### config.mk
export PLATFORM = asap7
export DESIGN_NAME = write_driver
export DESIGN_NICKNAME = d
export VERILOG_FILES = /design/src/rtl/write_driver.sv
export SDC_FILE = /design/constraint.sdc
export NUM_CORES = 1
export LEC_CHECK = 0
export BUFFER_PORTS_ARGS = -buffer_cell BUFx2_ASAP7_75t_R
export CORE_AREA = 0.8 0.8 16 14.7
export CORNER = TC
export CTS_CLUSTER_SIZE = 8
export DETAILED_ROUTE_END_ITERATION = 8
export DIE_AREA = 0 0 16.8 15.5
export HOLD_SLACK_MARGIN = 6.0
export SLEW_MARGIN = 20
export SYNTH_ARGS = -nofsm -noshare
export SYNTH_HDL_FRONTEND = slang
export SYNTH_SLANG_ARGS = --single-unit
### constraint.sdc
# times in ps, capacitances in fF
create_clock -name i_CLK -period 261 [get_ports i_CLK]
set_input_delay 52.2 -clock i_CLK [delete_from_list [all_inputs] [get_ports i_CLK]]
set_output_delay 52.2 -clock i_CLK [all_outputs]
set_load 1 [all_outputs]
### src/rtl/write_driver.sv
// Write-back address/strobe generator for the FFT butterfly pipeline: delays each RAM read
// by the butterfly latency, writes the results back to the same A/B addresses, and tracks passes.
module write_driver #(
    parameter int ADDR_SIZE      = 5,
    parameter int DATA_WIDTH     = 32,
    parameter int PIPE_LATENCY   = 3,
    parameter int PAIRS_PER_PASS = 4
) (
    input  logic                  i_CLK,
    input  logic                  i_RST,
    input  logic                  i_rden,
    input  logic [ADDR_SIZE-1:0]  i_rdaddr_A,
    input  logic [ADDR_SIZE-1:0]  i_rdaddr_B,
    input  logic [DATA_WIDTH-1:0] i_bfly_A,
    input  logic [DATA_WIDTH-1:0] i_bfly_B,
    output logic                  o_wren,
    output logic [ADDR_SIZE-1:0]  o_wraddr_A,
    output logic [ADDR_SIZE-1:0]  o_wraddr_B,
    output logic [DATA_WIDTH-1:0] o_wrdata_A,
    output logic [DATA_WIDTH-1:0] o_wrdata_B,
    output logic                  o_busy,
    output logic                  o_pass_done,
    output logic                  o_err_short
);
    localparam int             CW   = $clog2(PAIRS_PER_PASS + 1);
    localparam logic [CW-1:0]  LAST = CW'(PAIRS_PER_PASS - 1);

    typedef enum logic [1:0] {IDLE, ACTIVE, DONE, ERR} state_t;

    state_t                  r_state, w_next;
    logic [PIPE_LATENCY-1:0] r_tag_v;
    logic [ADDR_SIZE-1:0]    r_tag_a [PIPE_LATENCY];
    logic [ADDR_SIZE-1:0]    r_tag_b [PIPE_LATENCY];
    logic [CW-1:0]           r_count;
    logic                    r_wren, r_pass_done, r_err;
    logic [ADDR_SIZE-1:0]    r_wraddr_A, r_wraddr_B;
    logic [DATA_WIDTH-1:0]   r_wrdata_A, r_wrdata_B;
    logic                    w_issue, w_any_tag, w_pass_end;

    assign w_issue    = r_tag_v[PIPE_LATENCY-1];
    assign w_any_tag  = |r_tag_v;
    assign w_pass_end = w_issue && (r_count == LAST);

    always_comb begin
        w_next = r_state;
        case (r_state)
            IDLE:    if (i_rden || w_any_tag) w_next = ACTIVE;
            ACTIVE: begin
                if (w_pass_end)
                    w_next = DONE;
                else if (!w_any_tag && !i_rden)
                    w_next = (r_count != '0) ? ERR : IDLE;
            end
            // a one-pair pass can complete again while still in DONE
            DONE: begin
                if (w_pass_end)
                    w_next = DONE;
                else if (w_any_tag || i_rden)
                    w_next = ACTIVE;
                else
                    w_next = IDLE;
            end
            ERR:     w_next = IDLE;
            default: w_next = IDLE;
        endcase
    end

    always_ff @(posedge i_CLK) begin
        if (i_RST) begin
            r_state     <= IDLE;
            r_tag_v     <= '0;
            for (int i = 0; i < PIPE_LATENCY; i++) begin
                r_tag_a[i] <= '0;
                r_tag_b[i] <= '0;
            end
            r_count     <= '0;
            r_wren      <= 1'b0;
            r_pass_done <= 1'b0;
            r_err       <= 1'b0;
            r_wraddr_A  <= '0;
            r_wraddr_B  <= '0;
            r_wrdata_A  <= '0;
            r_wrdata_B  <= '0;
        end else begin
            r_state <= w_next;
            for (int i = PIPE_LATENCY - 1; i > 0; i--) begin
                r_tag_v[i] <= r_tag_v[i-1];
                r_tag_a[i] <= r_tag_a[i-1];
                r_tag_b[i] <= r_tag_b[i-1];
            end
            r_tag_v[0] <= i_rden;
            r_tag_a[0] <= i_rdaddr_A;
            r_tag_b[0] <= i_rdaddr_B;

            // addr/data hold their last value across gaps in the tag stream
            r_wren <= w_issue;
            if (w_issue) begin
                r_wraddr_A <= r_tag_a[PIPE_LATENCY-1];
                r_wraddr_B <= r_tag_b[PIPE_LATENCY-1];
                r_wrdata_A <= i_bfly_A;
                r_wrdata_B <= i_bfly_B;
            end

            r_pass_done <= (r_state == DONE);
            if (r_state == ERR) begin
                r_err   <= 1'b1;
                r_count <= '0;
            end else if (w_issue) begin
                r_count <= (r_count == LAST) ? '0 : r_count + 1'b1;
            end
        end
    end

    assign o_wren      = r_wren;
    assign o_wraddr_A  = r_wraddr_A;
    assign o_wraddr_B  = r_wraddr_B;
    assign o_wrdata_A  = r_wrdata_A;
    assign o_wrdata_B  = r_wrdata_B;
    assign o_busy      = (r_state != IDLE) || w_any_tag;
    assign o_pass_done = r_pass_done;
    assign o_err_short = r_err;
endmodule
# == Word-level counts from Yosys, hierarchy flattened ==
# Memory sizes are Yosys's and may differ from the RTL's. A register that Yosys moved wholly into a read port is not among the register bits.
# Index checks and enable logic that the tools add are counted.
# word_totals
regBits,75
output_inout_bits,78
ramBits,30
word_cells,52
mem_count,2
# op_classes
n_bitwise,6
muxes,17
n_eq_ne,6
addsub,1
n_reduce_logical,12
# memory_table
memory,words,width,rd,rd_ports_with_merged_regs,wr,line,text
r_tag_a,3,5,3,1,3,32,logic [ADDR_SIZE-1:0] r_tag_a [PIPE_LATENCY];
r_tag_b,3,5,3,1,3,33,logic [ADDR_SIZE-1:0] r_tag_b [PIPE_LATENCY];
# op_table
operator,n
$mux W5,6
$mux W2,5
$pmux W2 S4,1
$or A1 B1 Y1,6
$eq A2 B2 Y1 const B,2
$mux W1,4
$add A3 B1 Y3 const B,1
$eq A3 B2 Y1 const B,1
$mux W3,1
$ne A3 B3 Y1 const B,1
$reduce_bool A3 Y1,1
$reduce_or A3 Y1,1
$eq A2 B1 Y1 const B,1
$logic_and A1 B1 Y1,2
$logic_not A1 Y1,2
$logic_not A2 Y1,1
$logic_or A1 B1 Y1,2
$ne A2 B2 Y1 const B,1
$reduce_and A2 Y1,1
$reduce_bool A2 Y1,1
$reduce_or A2 Y1,1

# == Logic depth before layout (Yosys ltp) ==
# Gate-level depths: netlist (run 1).
# depth
word_depth,6
depth_mapped,5
ltp_nobuf,4

# == Least setup slack after synthesis (run 1) ==
# OpenSTA, ideal clock, no wires.
# synth_timing
path_type,register to register
startpoint,register r_state[0]
endpoint,register r_state[1]
arrival_ps,180.4
path_slack_ps,60.5
period_less_slack_ps,200.5
required_ps,240.9
setup_ps,20.1
stages_incl_launch_ff,5
path_cell_list,DFFHQNx1 -> INVx1 -> OR5x1 -> AOI21x1 -> OA211x2
# synth_via
elab_chain_len,3
word_cells_on_any_way,8
cone_classes,5 x eq/ne; 1 x mux; 2 x reduce/logical
# synth_lines
item,line,text
"start, declared",30,"state_t r_state, w_next;"
"start signal, assigned",85,r_state <= w_next;
$eq A2 B1 Y1 / $logic_not A2 Y1 (equally long branches),46,case (r_state)
$ne A3 B3 Y1 (no source line) / $ne A2 B2 Y1 (equally long branches),-,
$reduce_and A2 Y1 (no source line),-,
# Several ways; a longest one is shown, not always the timed one.
# A chain may end at the register's enable or synchronous reset.

# == Worst setup path after layout (run 1) ==
# layout_timing
startpoint,register r_tag_v[2]
endpoint,output o_busy
# layout_via
elab_chain_len,2
# layout_lines
item,line,text
"start, declared",31,logic [PIPE_LATENCY-1:0] r_tag_v;
"start signal, assigned by index",87,r_tag_v[i] <= r_tag_v[i-1];
$reduce_or A3 Y1,41,assign w_any_tag = |r_tag_v;
$logic_or A1 B1 Y1,119,assign o_busy = (r_state != IDLE) || w_any_tag;
"end, declared",21,"output logic o_busy,"
# Every way passes these cells.

==> impl_summary.txt, run 1 <==
----------------------------------------------------
[Worst hold path]
  Startpoint of the worst hold path ... i_rden
  Min-Delay Endpoint ... r_tag_v[0]$_SDFF_PP0_
  Path class of the lowest-slack min-delay path ... primary input to register
  Number of cells on the worst hold path ... 3

[Setup path]
  Setup crit start kind ... register
  Critical path peak fanout ... 2
  Endpoint type of the worst setup path ... primary output
  Kind of cell adding the most delay to the critical path ... flip-flops
  Worst R2R Setup Slack ... 19 ps
  Required time at the endpoint of the critical path ... roughly 210 ps
  Startpoint of the lowest-slack register-to-register path ... r_tag_v[2]$_SDFF_PP0_
  Critical path buffers and inverters ... 2
  CP Cell Sequence ... AND5x2 -> INVx2 -> BUFx3
  Crit-path slowest cell ... DFFHQNx3_ASAP7_75t_R
  Endpoint arrival time on the critical path ... 217 ps
  Number of cell instances on the worst register-to-register path ... 4
  Critical path start-end classification ... register to primary output
  Max incr delay on CP ... 64 ps
  End of the worst register-to-register path ... o_wrdata_B[12]$_SDFFE_PP0P_

[Clock tree]
  CTS HTree Levels ... 4
  Clock latency on the worst-skew pair ... 81 ps
  Maximum buffer depth of the clock tree ... 2
  CTS Root Cell ... BUFx4_ASAP7_75t_R
  Number of buffers created by CTS ... 17
  Sink Count ... 115
  Post-CTS clock slew at the launch and capture registers of the worst setup and hold paths ... 15 ps
  Clock tree from TritonCTS ... done

[Status]
  Failing checks ... setup timing
  Outcome ... finished, violations left

[Synthesis]
  Warning count from the yosys run ... 1
  Number of different library cells in the post-synthesis netlist ... 23
  Xor and xnor fraction of the mapped netlist area ... 0.263%
  Average cell area after synthesis ... 0.137 um^2
  Compound-Gate Fraction of Synth Area ... 16.2%
  Fraction of the mapped netlist area in simple logic gates ... between 10% and 20%
  Synthesized flop and latch total ... 115
  Area of the mapped netlist ... just over 60 um^2
  Adder-cell share of the synthesized area ... 0%
  Sequential area share after synthesis ... 54.9%
  Largest cells by area after synthesis ... DFFHQNx1_ASAP7_75t_R (55%), OA211x2_ASAP7_75t_R (15%), NAND2x1_ASAP7_75t_R (11%), INVx1_ASAP7_75t_R (6.7%), NOR2x1_ASAP7_75t_R (3.6%)
  Main combinational cell family by area after synthesis ... simple AND/OR/NAND/NOR gates
  Largest area contributor in the synthesized netlist ... DFFHQNx1_ASAP7_75t_R
  Instance count of the mapped netlist ... about 450
  Area share of the largest cell type after synthesis ... 54.9%
  Number of nets in the synthesized netlist ... 524

[STA]
  Total count of max-transition violations in the final report ... 0
  Worst rel slew slack ... 62.5%
  Aggregate negative setup slack ... -7.75 ps
  Minimum clock period after layout ... 269 ps
  Slew at the pin closest to its max-slew limit ... 120 ps
  Count of final hold-check violations ... 0
  Final setup violation count ... 1
  Final setup skew ... between 4 and 5 ps
  Final Cycle Share ... 103%
  Slack of the critical path ... -7.75 ps
  Peak clock frequency supported by timing ... 3720 MHz
  RSZ-0062 raised after global routing ... yes

[Placed design]
  # port buffers ... 154
  Pre-CTS WS ... 37.8 ps
  Detailed placer's ending HPWL ... 802 um
  Placer congestion estimate ... 0.509
  Post-Place Cells ... between 600 and 700

[Cells and area]
  Area added between synthesis and finish ... 41.7%
  Number of antenna repair diodes ... 0
  Highest-count cells in the layout ignoring fill and taps ... BUFx2_ASAP7_75t_R (238), DFFHQNx1_ASAP7_75t_R (113), INVx1_ASAP7_75t_R (93), NAND2x1_ASAP7_75t_R (76), OA211x2_ASAP7_75t_R (76)
  Most common cell after layout, fill and taps aside ... BUFx2_ASAP7_75t_R
  Share of the core filled with cells ... roughly two fifths
  Layout Cells excl Fill ... 801
  Post-layout nets ... 764
  Fraction of final layout cells sized beyond drive strength 1 ... 54.6%

[Detailed routing]
  Pre-Repair DR Iteration Count ... 4
  Routed len/inst ... ~1.4 um
  Vias after detailed routing ... 4,411
  Ratio of routed vias to standard cells ... 5.51
  Remaining number of nets flagged by the antenna check after routing ... 0
  Routed wire length ... 1160 um
  DRC violations left ... 0
  First DRT Iteration DRCs ... 86

[Floorplanning]
  Count of boundary I/O pins ... around 160
  Width of the chip ... 16.8 um
  Total Die Area ... ~260 um^2
  Die Ht ... 15.5 um
  Initial Util ... 29.2%
  Total number of placement rows ... 51
  Area of the core ... 209 um^2

[Pwr]
  Share of power burned in the clock network ... 49.0%
  Post-layout total power ... 0.00133 W
  Switching pwr ... 0.000308 W
  Internal cell power ... 0.00103 W
  Switching power as a share of total power ... 23.1%
  Worst VDD drop ... 0.00507 V
  Combinational share of power ... 9.1%
  Power density over the cells ... 15,400 nW/um^2
  Total leakage power ... 82.5 nW
  Sequential group share of total power ... 41.9%

[Global route]
  Pin count of the biggest net entering global routing ... 74
  Total global routing overflow ... 0
  Total routing resource utilization after global routing ... 5.63%
  Wire length of the first global-routing pass ... ~1900 um
  Via count of the first global-routing pass ... ~4,500

[Run]
  MaxCap Viol Count ... 0

----------------------------------------------------
-- state kept, by name, indices dropped and copies added (netlist names), 2 cells and up --
| signal | cells |
|---|---|
| r_count | 3 |
| r_tag_b | 15 |
| r_state | 2 |
| o_wrdata_B | 32 |
| o_wraddr_A | 5 |
| r_tag_v | 3 |
| o_wraddr_B | 5 |
| r_tag_a | 15 |
| o_wrdata_A | 32 |
-- power by group through the flow --
stage	sequential, W	clock [W]	combinational (W)
final	0.000559	0.000654	0.000121
after global routing	0.000559	0.000681	0.000128
after CTS	0.000559	0.000663	0.000120
after detailed placement	0.000576	0	0.0000959
after global placement	0.000576	0	0.0000954
after floorplan	0.000574	0	0.0000599
-- cell usage after synthesis, drive strengths merged --
cell type	count
AND2	12
AND3	4
AND5	1
AO21	1
AO32	1
AOI21	1
AOI211	1
BUF	29
DFFHQN	115
INV	95
NAND2	76
NOR2	25
OA21	5
OA211	76
OR2	2
OR3	1
OR5	1
XOR2	1
-- stage by stage --
step                      hold WS, ps  instance area (um^2)
after floorplan                  48.4                  61.0
after global placement           49.0                  73.9
after detailed placement         49.2                  73.9
after CTS                        8.40                  86.3
after global routing             6.47                  86.5
final                            12.0                  86.5
-- area by class of cell --
cell class	instances	area (um^2)
clock buffers	22	4.77
inverters	95	4.20
clock inverters	9	1.20
well taps	102	2.97
repair buffers	250	18.9
multi-input cells	208	20.9
fillers	978	122
flip-flops and latches	115	33.6
-- worst max path at each step --
stage | from | endpoint | cells past startpoint
finish | r_tag_v[2]$_SDFF_PP0_ | o_busy | 3
global route | r_tag_v[2]$_SDFF_PP0_ | o_busy | 3
CTS | r_tag_v[2]$_SDFF_PP0_ | o_busy | 3
detailed placement | r_tag_v[2]$_SDFF_PP0_ | o_wrdata_B[16]$_SDFFE_PP0P_ | 3
global placement | r_tag_v[2]$_SDFF_PP0_ | o_wrdata_B[15]$_SDFFE_PP0P_ | 3
floorplan | r_state[0]$_SDFFE_PP0P_ | r_state[1]$_SDFFE_PP0P_ | 4
-- routing by layer --
layer,GRT usage [%],routed length [um],share of wire (%),up-vias
M6,0,0,0,0
M7,0,0,0,-
M3,10.8,535,46,242
M1,-,-,-,1882
M4,2.76,116,10,95
M2,11.6,443,38,2192
M5,2.49,61,5.3,0
-- worst reg2reg max path: stages (launching register included) --
cell and delay [ps]:
DFFHQNx3_ASAP7_75t_R 70, BUFx3_ASAP7_75t_R 32, BUFx24_ASAP7_75t_R 33, NAND2x1_ASAP7_75t_R 63, OA211x2_ASAP7_75t_R 30
-- cells by family (layout without fill, tap and decap cells) --
family          Yosys count  in the layout
xor+xnor                  1              1
compound gates           85             85
flops                   115            115
simple gates            122            122
buf+inv                 124            376
-- repair_timing --
action                     in CTS  in global routing
resized for setup               2                  0
pin swaps                       1                  1
gates cloned                    0                  0
setup endpoints to repair       1                  1
hold buffers                   85                  0
hold endpoints to repair       75                  0
setup buffers                   3                  2
No activity file was read; power rests on OpenSTA's default activity.
==> run 2, diff against run 1 <==
--- a/config.mk
+++ b/config.mk
@@ -12,6 +12,7 @@
 export DETAILED_ROUTE_END_ITERATION = 8
 export DIE_AREA = 0 0 16.8 15.5
 export HOLD_SLACK_MARGIN = 6.0
+export PLACE_DENSITY_LB_ADDON = 0.1
 export SLEW_MARGIN = 20
 export SYNTH_ARGS = -nofsm -noshare
 export SYNTH_HDL_FRONTEND = slang
==> run 2 against run 1 <==
  * The run still ends with setup timing unresolved
  * Cell count up 0.25%
  * Maximum frequency up 2.1%
  * First-iteration DRC count up 13%
  * Sequential share of layout area about the same
  * Hold slack better by 0.51 ps
  * Sequential cell count unchanged
  * Critical path depth unchanged
  * Critical path type unchanged
  * Largest cell class unchanged
  * Largest power group unchanged
==> impl_summary.txt, run 2 (synthesis results as in run 1) <==
----------------------------------------------------
[Setup path]
  Worst R2R Setup Slack ... 9 ps (-10 ps)
  Number of cell instances on the worst register-to-register path ... 4 (unchanged)
  Setup crit start kind ... register
  Endpoint type of the worst setup path ... primary output
  Required time at the endpoint of the critical path ... 209 ps (about the same)
  Critical path peak fanout ... 2 (unchanged)
  Critical path start-end classification ... register to primary output
  End of the worst register-to-register path ... o_wrdata_B[20]$_SDFFE_PP0P_
  Startpoint of the lowest-slack register-to-register path ... r_tag_v[2]$_SDFF_PP0_
  Endpoint arrival time on the critical path ... 211 ps (-6 ps)

[Clock tree]
  CTS Root Cell ... BUFx4_ASAP7_75t_R
  Sink Count ... 115 (unchanged)
  Maximum buffer depth of the clock tree ... 2 (unchanged)
  CTS HTree Levels ... 4 (unchanged)
  Number of buffers created by CTS ... 17 (unchanged)
  Post-CTS clock slew at the launch and capture registers of the worst setup and hold paths ... 14 ps (about the same)
  Clock tree from TritonCTS ... done
  Clock latency on the worst-skew pair ... 83 ps (+2 ps)

[Floorplanning]
  Count of boundary I/O pins ... 155 (unchanged)
  Width of the chip ... 16.8 um (unchanged)
  Area of the core ... 209 um^2 (unchanged)
  Total number of placement rows ... 51 (unchanged)
  Initial Util ... 29.2% (unchanged)
  Die Ht ... 15.5 um (unchanged)
  Total Die Area ... 260 um^2 (unchanged)

[Pwr]
  Switching power as a share of total power ... 24.8% (+1.8 points)
  Combinational share of power ... 9.3% (+0.2 points)
  Sequential group share of total power ... 43.2% (+1.3 points)
  Post-layout total power ... 0.00129 W (-3.0%)
  Internal cell power ... 0.000972 W (-5.2%)
  Share of power burned in the clock network ... 47.5% (-1.5 points)
  Switching pwr ... 0.000321 W (+4.4%)
  Total leakage power ... 81.2 nW (-1.6%)
  Worst VDD drop ... 0.00532 V (+4.8%)
  Power density over the cells ... 14,900 nW/um^2 (-3.1%)

[Cells and area]
  Design area ... 86.6 um^2 (+0.12%)
  Fraction of final layout cells sized beyond drive strength 1 ... 54.8% (+0.13 points)
  Area added between synthesis and finish ... 41.9%
  Number of antenna repair diodes ... 0 (unchanged)
  Layout fillers ... 1,053 (+7.7%)
  Post-layout nets ... 765 (+0.13%)
  Highest-count cells in the layout ignoring fill and taps ... BUFx2_ASAP7_75t_R (238), DFFHQNx1_ASAP7_75t_R (113), INVx1_ASAP7_75t_R (93), NAND2x1_ASAP7_75t_R (76), OA211x2_ASAP7_75t_R (76)
  Most common cell after layout, fill and taps aside ... BUFx2_ASAP7_75t_R

[STA]
  Count of final hold-check violations ... 0 (unchanged)
  Peak clock frequency supported by timing ... 3800 MHz (+2.1%)
  Minimum clock period after layout ... 263 ps (-5.65 ps)
  Final setup skew ... 4.88 ps (+0.199 ps)
  Final Cycle Share ... 101% (-2.2 points)
  Final setup violation count ... 1 (unchanged)
  Slack of the critical path ... -2.10 ps (+5.65 ps)
  Worst rel slew slack ... 57.5% (-5.1 points)
  Slew at the pin closest to its max-slew limit ... 136 ps (+16.2 ps)
  RSZ-0062 raised after global routing ... yes
  Total count of max-transition violations in the final report ... 0 (unchanged)

[Worst hold path]
  Path class of the lowest-slack min-delay path ... primary input to register
  Number of cells on the worst hold path ... 3 (unchanged)
  Min-Delay Endpoint ... r_tag_v[0]$_SDFF_PP0_
  Startpoint of the worst hold path ... i_rden

[Detailed routing]
  Routed len/inst ... 1.48 um (+2.9%)
  Remaining number of nets flagged by the antenna check after routing ... 0 (unchanged)
  Vias after detailed routing ... 4,396 (-0.34%)
  DRC violations left ... 0 (unchanged)
  First DRT Iteration DRCs ... 97 (+13%)
  Ratio of routed vias to standard cells ... 5.47 (-0.59%)
  Pre-Repair DR Iteration Count ... 3 (-1)
  Routed wire length ... 1190 um (+3.2%)

[Global route]
  Total global routing overflow ... 0 (unchanged)
  Pin count of the biggest net entering global routing ... 69 (-6.8%)
  Via count of the first global-routing pass ... 4,447 (-1.5%)
  Total routing resource utilization after global routing ... 5.79% (+0.15 points)
  Wire length of the first global-routing pass ... 1940 um (+0.78%)

[Run]
  MaxCap Viol Count ... 0 (unchanged)

[Placed design]
  Placer congestion estimate ... 0.522 (+2.5%)
  Detailed placer's ending HPWL ... 843 um (+5.1%)
  Placed standard-cell area ... 73.7 um^2 (-0.20%)
  # port buffers ... 154 (unchanged)

[Status]
  Outcome ... finished, violations left
  Failing checks ... setup timing

----------------------------------------------------
==> run 2: cell types whose count changed in the layout (fill, tap and decap cells not counted), sizes merged <==
cell and change:
INV +1, CKINVDC +3, BUF -2
==> run 2: power by group through the flow <==
stage	combinational (W)	clock, W	sequential (W)
after floorplan	0.0000599	0	0.000574
after global placement	0.0000963	0	0.000576
after detailed placement	0.0000965	0	0.000576
after CTS	0.000122	0.000627	0.000559
after global routing	0.000128	0.000645	0.000559
final	0.000120	0.000615	0.000559
==> run 2: layout make-up <==
class	count	area (um^2)	share of cell area [%]
Sequential cell	115	33.6	38.8
Inverter	95	4.20	4.85
Multi-Input combinational cell	208	20.9	24.2
Clock buffer	19	4.01	4.63
Tap cell	102	2.97	3.43
Timing Repair Buffer	251	18.7	21.6
Clock inverter	13	2.20	2.54
==> run 2: per-layer routing <==
layer | track usage [%] | vias to the layer above | wire length [um] | part of all wire (%)
M2 | 12.4 | 2181 | 490 | 41
M7 | 0 | - | 0 | 0
M4 | 3.05 | 102 | 103 | 8.6
M3 | 10.7 | 228 | 534 | 45
M6 | 0 | 0 | 0 | 0
M1 | - | 1885 | - | -
M5 | 2.36 | 0 | 63 | 5.3
==> run 2: how the worst max path moves through the flow <==
stage / start / endpoint / slack, ps / cells after the start
6_report: r_state[0]$_SDFFE_PP0P_ / o_busy / -2 / 3
5_1_grt: r_state[0]$_SDFFE_PP0P_ / o_busy / -13 / 3
4_1_cts: r_state[0]$_SDFFE_PP0P_ / o_busy / -7 / 3
3_5_place_dp: r_tag_v[2]$_SDFF_PP0_ / o_wrdata_B[22]$_SDFFE_PP0P_ / 36 / 3
3_3_place_gp: r_tag_v[2]$_SDFF_PP0_ / o_wrdata_B[30]$_SDFFE_PP0P_ / 41 / 3
2_1_floorplan: r_state[0]$_SDFFE_PP0P_ / r_state[1]$_SDFFE_PP0P_ / 60 / 4
==> run 2: worst max-delay path, stage by stage, from the launching register on <==
cell	delay, ps
DFFHQNx1_ASAP7_75t_R	57
AND5x2_ASAP7_75t_R	44
INVx2_ASAP7_75t_R	9
BUFx3_ASAP7_75t_R	18
==> run 2: per-stage QoR <==
stage / TNS, ps / cells / worst slack, ps / hold slack, ps / util [%]
2_1_floorplan: 0 / 447 / 60.5 / 48.4 / -
3_3_place_gp: 0 / 681 / 40.7 / 48.9 / 35.3
3_5_place_dp: 0 / 681 / 36.3 / 49.1 / 35.3
4_1_cts: -6.80 / 803 / -6.80 / 9.53 / 41.5
5_1_grt: -13.0 / 803 / -13.0 / 7.62 / 41.5
6_report: -2.10 / 803 / -2.10 / 12.5 / 41.5
==> run 2: what timing repair did <==
item / CTS / global route
endpoints found under the hold margin: 75 / 0
setup buffers: 5 / 0
hold buffers: 85 / 0
endpoints found under the setup margin: 1 / 1
gates resized for setup: 2 / 0
==> run 3, diff against run 2 <==
--- a/config.mk
+++ b/config.mk
@@ -13,6 +13,7 @@
 export DIE_AREA = 0 0 16.8 15.5
 export HOLD_SLACK_MARGIN = 6.0
 export PLACE_DENSITY_LB_ADDON = 0.1
+export REMOVE_ABC_BUFFERS = 1
 export SLEW_MARGIN = 20
 export SYNTH_ARGS = -nofsm -noshare
 export SYNTH_HDL_FRONTEND = slang
==> run 3 against run 2 <==
  * The run still ends with setup timing unresolved
  * Hold slack improved by 1.2 ps
  * Critical path depth is the same
  * Combinational power about the same
  * First-iteration DRC count decreased by 6.2%
  * Cell count fell by 0.25%
  * Die area is the same
  * Utilization increased by 0.24 points
==> impl_summary.txt, run 3 (synthesis results as in run 1) <==
----------------------------------------------------
[Cells and area]
  Highest-count cells in the layout ignoring fill and taps ... BUFx2_ASAP7_75t_R (240), DFFHQNx1_ASAP7_75t_R (113), INVx1_ASAP7_75t_R (93), NAND2x1_ASAP7_75t_R (76), OA211x2_ASAP7_75t_R (76)
  Layout fillers ... 1,064 (+1.0%)
  Layout Cells excl Fill ... 801 (-0.25%)
  Post-layout nets ... 764 (-0.13%)
  Number of antenna repair diodes ... 0 (unchanged)
  Fraction of final layout cells sized beyond drive strength 1 ... 54.6% (-0.13 points)
  Most common cell after layout, fill and taps aside ... BUFx2_ASAP7_75t_R
  Area added between synthesis and finish ... 42.7%
  Design area ... 87.1 um^2 (+0.57%)

[STA]
  Final setup violation count ... 1 (unchanged)
  Final setup skew ... 4.33 ps (-0.556 ps)
  Slack of the critical path ... -1.16 ps (+0.942 ps)
  Total count of max-transition violations in the final report ... 0 (unchanged)
  Final Cycle Share ... 100% (-0.36 points)
  Worst rel slew slack ... 63.9% (+6.4 points)
  Minimum clock period after layout ... 262 ps (-0.942 ps)
  RSZ-0062 raised after global routing ... yes
  Peak clock frequency supported by timing ... 3810 MHz (+0.36%)
  Slew at the pin closest to its max-slew limit ... 116 ps (-20.6 ps)
  Count of final hold-check violations ... 0 (unchanged)

[Worst hold path]
  Path class of the lowest-slack min-delay path ... primary input to register
  Number of cells on the worst hold path ... 3 (unchanged)

[Pwr]
  Post-layout total power ... 0.00140 W (+8.1%)
  Worst VDD drop ... 0.00599 V (+13%)
  Power density over the cells ... 16,100 nW/um^2 (+7.5%)
  Total leakage power ... 83.9 nW (+3.4%)

[Setup path]
  Endpoint type of the worst setup path ... primary output
  Max incr delay on CP ... 57 ps (about the same)
  Setup crit start kind ... register
  Critical path peak fanout ... 2 (unchanged)
  Critical path start-end classification ... register to primary output
  Critical path buffers and inverters ... 2 (unchanged)
  Kind of cell adding the most delay to the critical path ... flip-flops
  Required time at the endpoint of the critical path ... 209 ps (about the same)
  Crit-path slowest cell ... DFFHQNx1_ASAP7_75t_R
  Endpoint arrival time on the critical path ... 210 ps (about the same)
  CP Cell Sequence ... AND5x2 -> INVx2 -> BUFx3
  Number of gates on the worst path with buffers counted ... 3 (unchanged)
  Number of cell instances on the worst register-to-register path ... 4 (unchanged)

[Clock tree]
  Sink Count ... 115 (unchanged)
  Maximum buffer depth of the clock tree ... 2 (unchanged)
  Number of buffers created by CTS ... 17 (unchanged)
  Clock tree from TritonCTS ... done
  CTS HTree Levels ... 4 (unchanged)
  Post-CTS clock slew at the launch and capture registers of the worst setup and hold paths ... 14 ps (about the same)
  Clock latency on the worst-skew pair ... 81 ps (-2 ps)
  CTS Root Cell ... BUFx4_ASAP7_75t_R

[Floorplanning]
  Area of the core ... 209 um^2 (unchanged)
  Total Die Area ... 260 um^2 (unchanged)
  Initial Util ... 29.2% (unchanged)
  Total number of placement rows ... 51 (unchanged)
  Die Ht ... 15.5 um (unchanged)
  Count of boundary I/O pins ... 155 (unchanged)
  Width of the chip ... 16.8 um (unchanged)

[Detailed routing]
  Vias after detailed routing ... 4,434 (+0.86%)
  Pre-Repair DR Iteration Count ... 4 (+1)
  Total M3 wirelength after detailed routing ... 505 um (-5.4%)
  Remaining number of nets flagged by the antenna check after routing ... 0 (unchanged)
  First DRT Iteration DRCs ... 91 (-6.2%)
  Routed wire length ... 1160 um (-2.5%)
  Length of routed M4 wiring ... 111 um (+7.8%)
  Routed len/inst ... 1.45 um (-2.3%)
  Ratio of routed vias to standard cells ... 5.54 (+1.1%)
  WL M2 ... 494 um (+0.82%)
  DRC violations left ... 0 (unchanged)

[Placed design]
  Placer congestion estimate ... 0.508 (-2.7%)
  Placed standard-cell area ... 74.1 um^2 (+0.44%)
  Detailed placer's ending HPWL ... 793 um (-5.9%)
  Post-Place Cells ... 680 (-0.15%)
  Pre-CTS WS ... 34.2 ps (-2.05 ps)
  # port buffers ... 154 (unchanged)

[Global route]
  Pin count of the biggest net entering global routing ... 78 (+13%)
  Via count of the first global-routing pass ... 4,505 (+1.3%)
  Wire length of the first global-routing pass ... 1930 um (-0.77%)
  Total global routing overflow ... 0 (unchanged)
  Total routing resource utilization after global routing ... 5.63% (-0.16 points)

[Status]
  Outcome ... finished, violations left
  Failing checks ... setup timing

[Run]
  MaxCap Viol Count ... 0 (unchanged)

----------------------------------------------------
run 3: final timing paths:
path	startpoint	end	slack (ps)
setup / recovery	r_tag_v[1]$_SDFF_PP0_	o_busy	-1
hold reg to reg	r_tag_b[0][2]$_SDFF_PP0_	r_tag_b[1][2]$_SDFF_PP0_	45
hold / removal	i_rden	r_tag_v[0]$_SDFF_PP0_	14
setup reg to reg	r_tag_v[2]$_SDFF_PP0_	o_wrdata_A[7]$_SDFFE_PP0P_	15
run 3: per-layer routing:
layer / part of all wire, % / global-route usage (%)
M7: 0 / 0
M6: 0 / 0
M5: 4.4 / 1.97
M4: 9.6 / 2.98
M3: 43 / 10.4
M2: 43 / 12.4
run 3: worst min-delay path, cell delays in order:
cell,delay [ps]
BUFx2_ASAP7_75t_R,15
BUFx2_ASAP7_75t_R,20
AND2x2_ASAP7_75t_R,20
run 3: where the power goes:
group | switching, W | internal (W) | total [W]
Sequential | 0.0000116 | 0.000548 | 0.000560
Clock | 0.000217 | 0.000501 | 0.000718
Combinational | 0.0000476 | 0.0000733 | 0.000121
run 3: timing repair:
action,in CTS,in global routing
endpoints found under the setup margin,1,1
endpoints found under the hold margin,75,0
setup buffers,5,0
hold buffers,85,0
resized for setup,2,0
pin swaps,0,0
run 3: through the flow:
step	TNS (ps)	utilization [%]	hold WS [ps]
6_report	-1.16	41.7	13.8
3_5_place_dp	0	35.4	49.1
5_1_grt	-11.8	41.7	9.31
2_1_floorplan	-30813	-	47.7
3_3_place_gp	0	35.4	48.9
4_1_cts	-4.85	41.7	10.9
run 3: cell type report:
class                           count  area (um^2)  share of cell area [%]
Sequential cell                   115         33.6                    38.5
Multi-Input combinational cell    208         20.9                    24.0
Timing Repair Buffer              250         19.0                    21.9
Clock buffer                       30         6.28                    7.21
Inverter                           95         4.20                    4.82
Tap cell                          102         2.97                    3.41
Clock inverter                      1        0.102                   0.117
